### src/rtl/cam_ctrl_pkg.sv
// Shared types for the CAM command scheduler.
// Opcode and FSM state encodings plus default geometry.
package cam_ctrl_pkg;

  localparam int DW_DEF    = 4;
  localparam int AW_DEF    = 3;
  localparam int CNT_W_DEF = 8;

  typedef enum logic [1:0] {
    OP_LOOKUP  = 2'b00,
    OP_REPLACE = 2'b01,
    OP_CLEAR   = 2'b10
  } op_t;

  typedef enum logic [2:0] {
    CLR,
    IDLE,
    LOOK,
    WR,
    RESP
  } state_t;

  // Raw opcode 11 is an alias of LOOKUP.
  function automatic op_t decode_op(input logic [1:0] raw);
    unique case (raw)
      2'b01:   decode_op = OP_REPLACE;
      2'b10:   decode_op = OP_CLEAR;
      default: decode_op = OP_LOOKUP;
    endcase
  endfunction

endpackage

### src/rtl/rr_arb2.sv
// Two-way round-robin arbiter.
// Pointer remembers the last winner; reset favours requester 0.
module rr_arb2 (
  input  logic       clk,
  input  logic       init,
  input  logic [1:0] req,
  input  logic       take,
  output logic [1:0] gnt,
  output logic       last
);

  logic r_last;

  always_comb begin
    gnt = 2'b00;
    unique case (req)
      2'b01:   gnt = 2'b01;
      2'b10:   gnt = 2'b10;
      2'b11:   gnt = r_last ? 2'b01 : 2'b10;
      default: gnt = 2'b00;
    endcase
  end

  always_ff @(posedge clk or posedge init) begin
    if (init) begin
      r_last <= 1'b1;
    end else if (take && (gnt != 2'b00)) begin
      r_last <= gnt[1];
    end
  end

  assign last = r_last;

endmodule

### src/rtl/cam_cmd_sched.sv
// Two-requester LOOKUP/REPLACE/CLEAR scheduler driving a CAM_File.
// One command in flight; response carries hit and min/max address.
module cam_cmd_sched
  import cam_ctrl_pkg::*;
#(
  parameter int DW    = DW_DEF,
  parameter int AW    = AW_DEF,
  parameter int CNT_W = CNT_W_DEF
) (
  input  logic                clk,
  input  logic                init,
  input  logic [1:0]          req_valid,
  output logic [1:0]          req_ready,
  input  logic [1:0][1:0]     req_op,
  input  logic [1:0][DW-1:0]  req_key,
  input  logic [1:0][DW-1:0]  req_new,
  output logic                rsp_valid,
  output logic                rsp_id,
  output logic                rsp_hit,
  output logic [AW-1:0]       rsp_min,
  output logic [AW-1:0]       rsp_max,
  output logic [CNT_W-1:0]    hit_cnt,
  output logic                busy,
  output logic                cam_init,
  output logic [DW-1:0]       cam_lookup,
  output logic                cam_setD,
  output logic [DW-1:0]       cam_newD,
  input  logic                cam_valid,
  input  logic [AW-1:0]       cam_min,
  input  logic [AW-1:0]       cam_max
);

  state_t           r_state;
  state_t           w_next;
  op_t              r_op;
  op_t              w_op_sel;
  logic [DW-1:0]    r_key;
  logic [DW-1:0]    r_new;
  logic             r_hit;
  logic [AW-1:0]    r_min;
  logic [AW-1:0]    r_max;
  logic [CNT_W-1:0] r_cnt;
  logic [1:0]       w_gnt;
  logic             w_last;
  logic             w_take;
  logic             w_acc;
  logic             w_resp;

  rr_arb2 u_arb (
    .clk  (clk),
    .init (init),
    .req  (req_valid),
    .take (w_take),
    .gnt  (w_gnt),
    .last (w_last)
  );

  assign w_take   = (r_state == IDLE);
  assign w_acc    = w_take && (w_gnt != 2'b00);
  assign w_op_sel = decode_op(req_op[w_gnt[1]]);
  assign w_resp   = (r_state == RESP);

  always_ff @(posedge clk or posedge init) begin
    if (init) begin
      r_state <= CLR;
    end else begin
      r_state <= w_next;
    end
  end

  always_comb begin
    w_next = r_state;
    unique case (r_state)
      CLR:  w_next = (r_op == OP_CLEAR) ? RESP : IDLE;
      IDLE: if (w_acc) w_next = (w_op_sel == OP_CLEAR) ? CLR : LOOK;
      LOOK: w_next = (r_op == OP_REPLACE && cam_valid) ? WR : RESP;
      WR:   w_next = RESP;
      RESP: w_next = IDLE;
      default: w_next = CLR;
    endcase
  end

  always_ff @(posedge clk or posedge init) begin
    if (init) begin
      r_op  <= OP_LOOKUP;
      r_key <= '0;
      r_new <= '0;
      r_hit <= 1'b0;
      r_min <= '0;
      r_max <= '0;
      r_cnt <= '0;
    end else begin
      if (w_acc) begin
        r_op <= w_op_sel;
        if (w_op_sel != OP_CLEAR) r_key <= req_key[w_gnt[1]];
        if (w_op_sel == OP_REPLACE) r_new <= req_new[w_gnt[1]];
      end
      // Miss addresses are forced to zero regardless of CAM output.
      if (r_state == LOOK) begin
        r_hit <= cam_valid;
        r_min <= cam_valid ? cam_min : '0;
        r_max <= cam_valid ? cam_max : '0;
      end
      if (r_state == CLR) begin
        r_hit <= 1'b0;
        r_min <= '0;
        r_max <= '0;
      end
      if (w_resp && r_hit && (r_cnt != '1)) begin
        r_cnt <= r_cnt + CNT_W'(1);
      end
    end
  end

  assign req_ready  = w_take ? w_gnt : 2'b00;
  assign busy       = (r_state != IDLE);
  assign cam_init   = (r_state == CLR);
  assign cam_setD   = (r_state == WR);
  assign cam_lookup = r_key;
  assign cam_newD   = r_new;
  assign rsp_valid  = w_resp;
  // Pointer holds the in-flight requester: no grant happens outside IDLE.
  assign rsp_id     = w_resp & w_last;
  assign rsp_hit    = w_resp & r_hit;
  assign rsp_min    = w_resp ? r_min : '0;
  assign rsp_max    = w_resp ? r_max : '0;
  assign hit_cnt    = r_cnt;

endmodule

### config.mk
export PLATFORM = ihp-sg13g2
export DESIGN_NAME = cam_cmd_sched
export DESIGN_NICKNAME = d
export VERILOG_FILES = /design/src/rtl/cam_ctrl_pkg.sv /design/src/rtl/rr_arb2.sv /design/src/rtl/cam_cmd_sched.sv
export SDC_FILE = /design/constraint.sdc
export NUM_CORES = 1
export LEC_CHECK = 0
export BUFFER_PORTS_ARGS = -buffer_cell sg13g2_buf_2
export CAP_MARGIN = 20
export CORE_MARGIN = 35
export CORE_UTILIZATION = 50
export CTS_CLUSTER_SIZE = 4
export DETAILED_ROUTE_END_ITERATION = 8
export GPL_ROUTABILITY_DRIVEN = 0
export MAX_ROUTING_LAYER = Metal4
export PLACE_DENSITY = 0.81
export SLEW_MARGIN = 20
export SYNTH_ARGS = -nofsm -noshare
export SYNTH_HDL_FRONTEND = slang
export SYNTH_SLANG_ARGS = --single-unit
### constraint.sdc
create_clock -name clk -period 1.8 [get_ports clk]
set_input_delay 0.36 -clock clk [delete_from_list [all_inputs] [get_ports clk]]
set_output_delay 0.36 -clock clk [all_outputs]
set_load 0.02 [all_outputs]
Yosys cells after proc, flatten, opt, wreduce, memory -nomap -nowiden
Cells that the tools add are included.
{"block": "word_totals", "memories": 0, "reg_bits": 29, "latchBits": 0, "mem_bits_rw": 0, "inputBits": 31, "mem_bits_ro": 0, "out_inout_bits": 30}
{"block": "classes", "n_mul": 0, "bitwise": 2, "order_cmp": 1, "shifts": 0, "div_mod_pow": 0, "muxes": 25, "n_addsub": 1, "n_eq_ne": 17, "n_reduce_logical": 9}
{"op": "$mux 3", "count": 11}
{"op": "$mux 4", "count": 4}
{"op": "$pmux 3 s5", "count": 1}
{"op": "$eq 2x2->1 const B", "count": 5}
{"op": "$mux 2", "count": 5}
{"op": "$add 8x1->8 const B", "count": 1}
{"op": "$eq 2x1->1 const B", "count": 4}
{"op": "$ne 8x8->1 const B", "count": 1}
{"op": "$eq 3x2->1 const B", "count": 2}
{"op": "$pmux 2 s3", "count": 1}
{"op": "$logic_and 1x1->1", "count": 4}
{"op": "$ne 2x2->1 const B", "count": 2}
{"op": "$pmux 2 s2", "count": 1}
{"op": "$reduce_and 2->1", "count": 2}
{"op": "$reduce_bool 2->1", "count": 2}
{"op": "$eq 3x1->1 const B", "count": 1}
{"op": "$eq 3x3->1 const B", "count": 1}
{"op": "$logic_not 3->1", "count": 1}
{"op": "$ne 3x1->1 const B", "count": 1}
{"op": "$and 1x1->1", "count": 2}
{"op": "$lt 1x2->1 const B", "count": 1}
{"op": "$mux 1", "count": 2}

Longest topological paths before layout
Gate-level depths: netlist of run 1.
{"block": "logic_depth", "word_depth": 10, "depth_mapped": 5, "ltp_nobuf": 4}

Hierarchy
From an unflattened synthesis of run 1, not the netlist that was laid out.
{"block": "hier_totals", "cells_unflattened": 150, "area_unflattened_um2": 2739.5}
{"module": "cam_cmd_sched", "cells_each": 140, "area_per_inst_um2": 2623.4, "seq_area_each_um2": 1371.7, "instances": 1}
{"module": "rr_arb2", "cells_each": 10, "area_per_inst_um2": 116.1, "seq_area_each_um2": 49.0, "instances": 1}

Worst setup path after synthesis of run 1
No wires, ideal clock.
{"block": "synth_path", "kind": "register -> output", "from": "register r_state[2]", "to": "output req_ready[1]", "path_slack_ps": 626, "arrival_time_ps": 814, "stages_incl_launch_ff": 5, "n_path_buf": 0, "path_cell_list": "dfrbpq_1 nand2b_2 nor2_1 inv_1 nor2_1"}
{"block": "synth_between", "elab_chain_cells": 2}
{"item": "start, declared", "line": "cam_cmd_sched.sv:33", "text": "state_t r_state;"}
{"item": "start signal, assigned", "line": "cam_cmd_sched.sv:67", "text": "r_state <= w_next;"}
{"item": "$eq 3x1->1", "line": "cam_cmd_sched.sv:58", "text": "assign w_take = (r_state == IDLE);"}
{"item": "$mux 2", "line": "cam_cmd_sched.sv:115", "text": "assign req_ready = w_take ? w_gnt : 2'b00;"}
{"item": "end, declared", "line": "cam_cmd_sched.sv:13", "text": "output logic [1:0] req_ready,"}
No other way between the ends.

Final worst setup path of run 1
{"block": "layout_path", "from": "register r_state[2]", "to": "output req_ready[0]"}
The elaborated chain is that of the path after synthesis.

==> results of run 1 <==
==> report_power, final <==
group          switching [W]  total (W)  internal [W]
Sequential          0.000116    0.00128       0.00117
Combinational       0.000350   0.000641      0.000291
Clock               0.000150   0.000338      0.000187
Total               0.000616    0.00226       0.00164
==> worst max-delay path, stage by stage (launching register included) <==
cell and delay [ps]:
dfrbpq_1 240, nand2b_2 160, nor2_1 190, nand2_1 120, nor2_1 80, buf_2 120
==> kinds of logic (layout without fill, tap and decap cells) <==
logic type             count (synthesis)  after routing  synth area share [%]
AND/OR/NAND/NOR                       56             56                  19.9
flip-flops                            29             29                  52.6
AO/OA/AOI/OAI                         23             23                  8.85
buffers and inverters                 22             97                  5.17
multiplexers                          20             20                  13.5
==> routing by layer <==
metal,track usage (%),share of wire [%],vias to the layer above
Metal1,-,-,689
Metal4,0,0.61,0
Metal3,6.14,35,14
Metal2,12.9,64,572
Metal5,-,0,-
==> synth_stat cells, drive strengths merged <==
master | number | area share, %
nand3b | 1 | 0.47
a221oi | 1 | 0.54
nor3 | 5 | 2.5
a22oi | 8 | 3.2
nand4 | 3 | 1.2
or2 | 3 | 1.0
and4 | 1 | 0.54
o21ai | 6 | 2.0
dfrbpq | 29 | 53
or3 | 1 | 0.47
nor2 | 9 | 2.6
nor4 | 2 | 0.81
nand2b | 7 | 2.6
mux2 | 20 | 14
and3 | 1 | 0.47
buf | 4 | 1.5
and2 | 9 | 3.0
a21oi | 5 | 1.7
nand2 | 6 | 1.6
nor2b | 3 | 1.0
nand3 | 5 | 1.7
inv | 18 | 3.6
a21o | 3 | 1.4
==> per-stage QoR <==
stage                     total power, W  cells  worst slack [ps]  hold WS (ps)
after floorplan                  0.00169    150               626           291
after global placement           0.00191    213               585           301
after detailed placement         0.00194    213               528           307
after CTS                        0.00228    225               291           310
after global routing             0.00237    225               217           309
final                            0.00226    225               315           318
==> cells in the final DEF (no fill, tap or decap), types with 5 or more instances in the layout <==
cell / count
nand2b_1: 6
o21ai_1: 6
and2_1: 9
nand2_1: 6
a21oi_1: 5
a22oi_1: 8
inv_1: 21
buf_4: 9
nor2_1: 8
dfrbpq_1: 29
mux2_1: 19
nand3_1: 5
buf_1: 7
buf_2: 60
==> final timing paths <==
check | to | depth (start not counted)
setup / recovery | req_ready[0] | 5
hold / removal | cam_lookup[0] | 1
setup reg to reg | r_state[1] | 4
hold reg to reg | cam_lookup[0] | 1
max in group asynchronous | r_max[1] | 4
min in group asynchronous | cam_newD[1] | 2
==> registers in the layout, indices dropped and copies added, names as in the netlist <==
name,flops
r_hit,1
cam_lookup,4
r_op,2
cam_newD,4
hit_cnt,8
r_min,3
r_max,3
u_arb.last,1
r_state,3
==> final cells by class <==
cell class | instances | area [um2] | area share (%)
Clock buffer | 9 | 131 | 3.84
Inverter | 18 | 98.0 | 2.88
Timing Repair Buffer | 67 | 595 | 17.5
Multi-Input combinational cell | 99 | 1140 | 33.5
Clock inverter | 3 | 16.3 | 0.480
Sequential cell | 29 | 1420 | 41.8
==> impl_metrics.json, run 1 <==
{
  "ctsResizeCount": 0,
  "critical_path_arrival_ps": 1120,
  "die_h_um": 144,
  "design_area_mm2": 0.00340,
  "via_per_inst": 5.67,
  "clockBufferDepth": 2,
  "dp_hpwl_um": 5680,
  "worst_pin_slew_ps": 331,
  "yosysUniqueCellTypes": 28,
  "drc": 0,
  "cts-buffers-inserted": 9,
  "drive_gt1_share_pct": 33.3,
  "cts_setup_buffers": 0,
  "dr_wl_metal4_um": 41,
  "initialDrtViolationCount": 46,
  "clk_pin_slew_ps": 40,
  "r2r_start": "r_state[2]",
  "synth-seq-area-share_pct": 52.6,
  "htree_levels": 3,
  "postRouteAntennaNets": 0,
  "dpl-instance-area_mm2": 0.00326,
  "start_kind": "register",
  "fin_skew_ps": 2.33,
  "grt_pass1_wl_um": 9790,
  "root_buffer": "buf_4",
  "initial_core_util_pct": 54.1,
  "drv_cap": 0,
  "tapCellCount": 0,
  "io_buffers": 60,
  "metal2_length_um": 4280,
  "metal3WireLength_um": 2370,
  "syn_area_per_cell_um2": 18.0,
  "endpoint_kind": "output pin",
  "syn2layout_area_growth_pct": 25.9,
  "die_x_um": 144,
  "setup_viol": 0,
  "post_drt_wl_per_cell_um": 29.7,
  "drt-total-wl_um": 6690,
  "tritoncts": "built",
  "crit_fanout": 8,
  "final-hold-violation-count": 0,
  "setup_tns_ps": 0,
  "dieArea_mm2": 0.0206,
  "ir_drop_mv": 6.28,
  "grt.overflow.total": 0,
  "num-fill-cells": 250,
  "synth_cells": 150,
  "vias": 1275,
  "clock_sinks": 29,
  "cts_hold_buffers": 0,
  "utilization_pct": 68.1,
  "syn_nets": 181,
  "maxSlewHeadroom_pct": 86.8,
  "io_pins": 61,
  "netlist_area_mm2": 0.00270,
  "grt_util_all_layers_pct": 6.32,
  "num_antenna_cells": 0,
  "min_period_ps": 1480,
  "status": "finished clean",
  "hold_start": "cam_lookup[0]",
  "min_path_type": "register to register",
  "firstDrtPassIters": 4,
  "coreArea_mm2": 0.00500,
  "power.leakage_nw": 120,
  "reg2reg_setup_slack_ps": 640,
  "grt_max_degree": 9,
  "antenna_found_initial": 0,
  "cp_data_required_time_ps": 1440,
  "startpoint": "r_state[2]",
  "rsz0062_at_grt": "no",
  "drv_fanout": 0,
  "fin_crit_sh_pct": 82.5,
  "fmax_mhz": 673,
  "slew_violations": 0,
  "clk_latency_ps": 220,
  "grt_pass1_vias": 1317,
  "synth-seq-cells": 29,
  "layout.nets": 255,
  "core.rowCount": 18,
  "critPathKind": "register to output pin",
  "yosysWarnings": 1,
  "p_per_area_mw_per_mm2": 664
}
Power figures use the tool's default switching activity.
==> run 2, diff against run 1 <==
clock period = 1.4 ns   (was 1.8 ns; I/O delays follow)
==> impl_metrics.json, run 2 (synthesis results as in run 1) <==
{
  "cts_hold_buffers": 0,
  "fin_crit_sh_pct": 93.9,
  "cp_num_buf_inv": 2,
  "endpoint_kind": "output pin",
  "tapCellCount": 0,
  "crit_fanout": 8,
  "p_per_area_mw_per_mm2": 858,
  "grt_max_degree": 9,
  "drive_gt1_share_pct": 33.8,
  "ctsResizeCount": 0,
  "initial_core_util_pct": 54.1,
  "clk_pin_slew_ps": 40,
  "cp_data_required_time_ps": 1120,
  "power.leakage_nw": 122,
  "start_kind": "register",
  "maxSlewHeadroom_pct": 87.3,
  "cts_setup_buffers": 0,
  "fmax_mhz": 760,
  "drc": 0,
  "cpMaxStageDelayCell": "dfrbpq_1",
  "root_buffer": "buf_4",
  "ir_drop_mv": 6.52,
  "grt_pass1_vias": 1257,
  "vias": 1253,
  "fin_skew_ps": 3.62,
  "htree_levels": 3,
  "placed_cells": 213,
  "post_drt_wl_per_cell_um": 29.6,
  "clk_latency_ps": 210,
  "initialDrtViolationCount": 54,
  "grt.overflow.total": 0,
  "worst_pin_slew_ps": 318,
  "drv_cap": 0,
  "final_cell_count_no_fill": 225,
  "r2r_end": "r_state[1]",
  "io_pins": 61,
  "via_per_inst": 5.57,
  "setup_viol": 0,
  "num-fill-cells": 237,
  "min_period_ps": 1310,
  "core.rowCount": 18,
  "crit_family": "simple AND/OR/NAND/NOR gates",
  "hold_path_depth": 3,
  "die_h_um": 144,
  "layout_common_cells": "61 x buf_2, 29 x dfrbpq_1, 21 x inv_1, 19 x mux2_1",
  "antenna_found_initial": 0,
  "critical_path_arrival_ps": 1030,
  "crit_chain": "nor2_2 -> and2_1 -> buf_2 -> and2_1 -> buf_2",
  "clock_sinks": 29,
  "dieArea_mm2": 0.0206,
  "final-hold-violation-count": 0,
  "clockBufferDepth": 2,
  "reg2reg_setup_slack_ps": 270,
  "critPathKind": "register to output pin",
  "largest_reg_flops": 8,
  "num_antenna_cells": 0,
  "reg2reg_depth": 4,
  "min_path_type": "primary input to register",
  "hold_end": "r_min[1]",
  "slew_violations": 0,
  "drv_fanout": 0,
  "grt_util_all_layers_pct": 6.17,
  "slowest_delay_ps": 240,
  "io_buffers": 60,
  "r2r_start": "r_state[2]",
  "firstDrtPassIters": 4,
  "cts-buffers-inserted": 9,
  "status": "finished clean",
  "tritoncts": "built",
  "rsz0062_at_grt": "no",
  "layout_commonest_cell": "buf_2",
  "hold_start": "cam_min[1]",
  "dp_hpwl_um": 5720,
  "coreArea_mm2": 0.00500,
  "syn2layout_area_growth_pct": 26.0,
  "postRouteAntennaNets": 0,
  "setup_tns_ps": 0,
  "grt_pass1_wl_um": 9500,
  "drt-total-wl_um": 6660,
  "die_x_um": 144,
  "layout.nets": 255
}
[run 2: cell types whose count changed in the layout (fill, tap and decap cells not counted)]
cell   previous run  this run
buf_1             7         6
buf_2            60        61
[run 2: per-layer routing]
metal	part of all wire (%)	track usage (%)	wire [um]
Metal2	63	12.6	4220
Metal4	0.90	0	60
Metal5	0	-	0
Metal3	36	5.96	2380
[run 2: final cells by class]
type	count	area, um2	share of cell area, %
clock inverters	3	16.3	0.480
inverters	18	98.0	2.88
repair buffers	67	597	17.5
flip-flops and latches	29	1420	41.7
multi-input cells	99	1140	33.5
clock buffers	9	131	3.84
[run 2: how the worst max path moves through the flow]
stage                 startpoint      endpoint  slack [ps]  depth (start not counted)
floorplan             r_state[2]  req_ready[1]         310                          4
finish                r_state[1]    rsp_min[2]          90                          5
CTS                   r_state[1]    rsp_min[2]          20                          5
detailed placement  req_valid[0]   cam_newD[2]         210                          5
global route          r_state[1]    rsp_min[2]          10                          5
global placement    req_valid[0]   cam_newD[1]         270                          6
[run 2: where the power goes]
group / internal, W / total, W / switching, W
Clock: 0.000241 / 0.000435 / 0.000194
Combinational: 0.000381 / 0.000843 / 0.000462
Sequential: 0.00150 / 0.00164 / 0.000144
[run 2: stage by stage]
step / hold slack (ps) / instance area, um2 / worst slack (ps) / power, W / utilization, %
6_report: 244 / 3400 / 85.1 / 0.00292 / 68.1
5_1_grt: 240 / 3400 / 13.1 / 0.00306 / 68.1
4_1_cts: 236 / 3400 / 16.2 / 0.00294 / 68.1
3_5_place_dp: 310 / 3260 / 215 / 0.00251 / 65.1
3_3_place_gp: 301 / 3260 / 268 / 0.00246 / 65.1
2_1_floorplan: 291 / 2700 / 306 / 0.00217 / -
[run 2: worst min-delay path: stages]
cell and delay [ps]:
buf_2 60, a22oi_1 60, inv_1 30
==> run 3, diff against run 2 <==
clock period = 1.5 ns   (was 1.4 ns; I/O delays follow)
==> impl_metrics.json, run 3 (synthesis results as in run 1) <==
{
  "status": "finished clean",
  "critPathKind": "register to output pin",
  "drt-total-wl_um": 6770,
  "grt.overflow.total": 0,
  "io_pins": 61,
  "endpoint_kind": "output pin",
  "slew_violations": 0,
  "design_area_mm2": 0.00340,
  "num-fill-cells": 234,
  "io_buffers": 60,
  "maxSlewHeadroom_pct": 87.9,
  "vias": 1271,
  "placed_cells": 213,
  "fmax_mhz": 716,
  "post_drt_wl_per_cell_um": 30.1,
  "crit_fanout": 8,
  "rsz0062_at_grt": "no",
  "cts-buffers-inserted": 9,
  "via_per_inst": 5.65,
  "clockBufferDepth": 2,
  "power.leakage_nw": 123,
  "clk_pin_slew_ps": 40,
  "seq_area_mm2": 0.00142,
  "layout.nets": 255,
  "core.rowCount": 18,
  "p_per_area_mw_per_mm2": 802,
  "fin_crit_sh_pct": 93.1,
  "cts_hold_buffers": 0,
  "final-hold-violation-count": 0,
  "drc": 0,
  "final_cell_count_no_fill": 225,
  "largest_reg_flops": 8,
  "min_path_type": "primary input to register",
  "layout_commonest_cell": "buf_2",
  "grt_pass1_wl_um": 9890,
  "syn2layout_area_growth_pct": 25.9,
  "p_sw_w": 0.000754,
  "fin_skew_ps": 4.52,
  "ir_drop_mv": 3.90,
  "pwr-share-comb_pct": 28.7,
  "die_h_um": 144,
  "coreArea_mm2": 0.00500,
  "firstDrtPassIters": 4,
  "worst_pin_slew_ps": 304,
  "antenna_found_initial": 0,
  "hold_start": "cam_min[1]",
  "cts_setup_buffers": 0,
  "ctsResizeCount": 0,
  "grt_pass1_vias": 1307,
  "clk_latency_ps": 210,
  "r2r_end": "r_state[1]",
  "grt_max_degree": 9,
  "start_kind": "register",
  "multi_input_area_mm2": 0.00114,
  "grt_util_all_layers_pct": 6.37,
  "root_buffer": "buf_4",
  "htree_levels": 3,
  "cp_data_required_time_ps": 1200,
  "critical_path_arrival_ps": 1100,
  "switching_share_pct": 27.6,
  "setup_viol": 0,
  "layout_common_cells": "60 x buf_2, 29 x dfrbpq_1, 21 x inv_1, 19 x mux2_1",
  "dpl-instance-area_mm2": 0.00326,
  "tapCellCount": 0,
  "reg2reg_setup_slack_ps": 380,
  "power_frac_seq_pct": 56.3,
  "hold_path_depth": 3,
  "initial_core_util_pct": 54.1,
  "initialDrtViolationCount": 64,
  "clock_sinks": 29,
  "hold_end": "r_min[1]",
  "dp_hpwl_um": 5800,
  "drv_cap": 0,
  "postRouteAntennaNets": 0,
  "clkPwrFrac_pct": 15.0,
  "dieArea_mm2": 0.0206,
  "setup_tns_ps": 0,
  "drive_gt1_share_pct": 33.3,
  "die_x_um": 144,
  "min_period_ps": 1400,
  "r2r_start": "r_state[2]",
  "drv_fanout": 0,
  "tritoncts": "built",
  "num_antenna_cells": 0,
  "intPower_w": 0.00198,
  "reg2reg_depth": 4
}
run 3: worst max-delay path, cell delays in order (launching register included):
cell and delay, ps:
dfrbpq_1 240, nor2_2 140, and2_1 130, buf_1 140
and2_1 120, buf_2 100
run 3: worst max-delay path by stage:
stage                       startpoint           end  cells after the start
after floorplan             r_state[2]  req_ready[1]                      4
after global placement    req_valid[0]   cam_newD[1]                      6
after detailed placement  req_valid[0]   cam_newD[2]                      6
after CTS                   r_state[1]    rsp_max[2]                      5
after global routing        r_state[1]    rsp_min[0]                      5
final                       r_state[1]    rsp_max[2]                      5
run 3: area by class of cell:
cell class / instances / share of cell area [%]
Sequential cell: 29 / 41.8
Clock inverter: 3 / 0.480
Clock buffer: 9 / 3.84
Inverter: 18 / 2.88
Timing Repair Buffer: 67 / 17.5
Multi-Input combinational cell: 99 / 33.5
run 3: metrics by stage:
step | setup slack, ps | hold slack, ps | total power (W) | utilization [%]
floorplan | 386 | 291 | 0.00203 | -
global placement | 348 | 301 | 0.00230 | 65.1
detailed placement | 289 | 311 | 0.00235 | 65.1
CTS | 93.5 | 257 | 0.00275 | 68.1
global route | 10.3 | 256 | 0.00286 | 68.1
finish | 104 | 264 | 0.00273 | 68.1
run 3: layer usage:
metal / track usage, % / wire length [um] / vias up
Metal1: - / - / 687
Metal2: 13.4 / 4330 / 562
Metal3: 5.84 / 2380 / 22
Metal4: 0 / 53 / 0
Metal5: - / 0 / -
run 3: power by group through the flow:
stage          clock network (W)  registers (W)  logic, W
2_1_floorplan                  0        0.00158  0.000451
6_report                0.000410        0.00154  0.000783
4_1_cts                 0.000419        0.00154  0.000797
3_5_place_dp                   0        0.00155  0.000797
5_1_grt                 0.000451        0.00156  0.000856
3_3_place_gp                   0        0.00154  0.000761
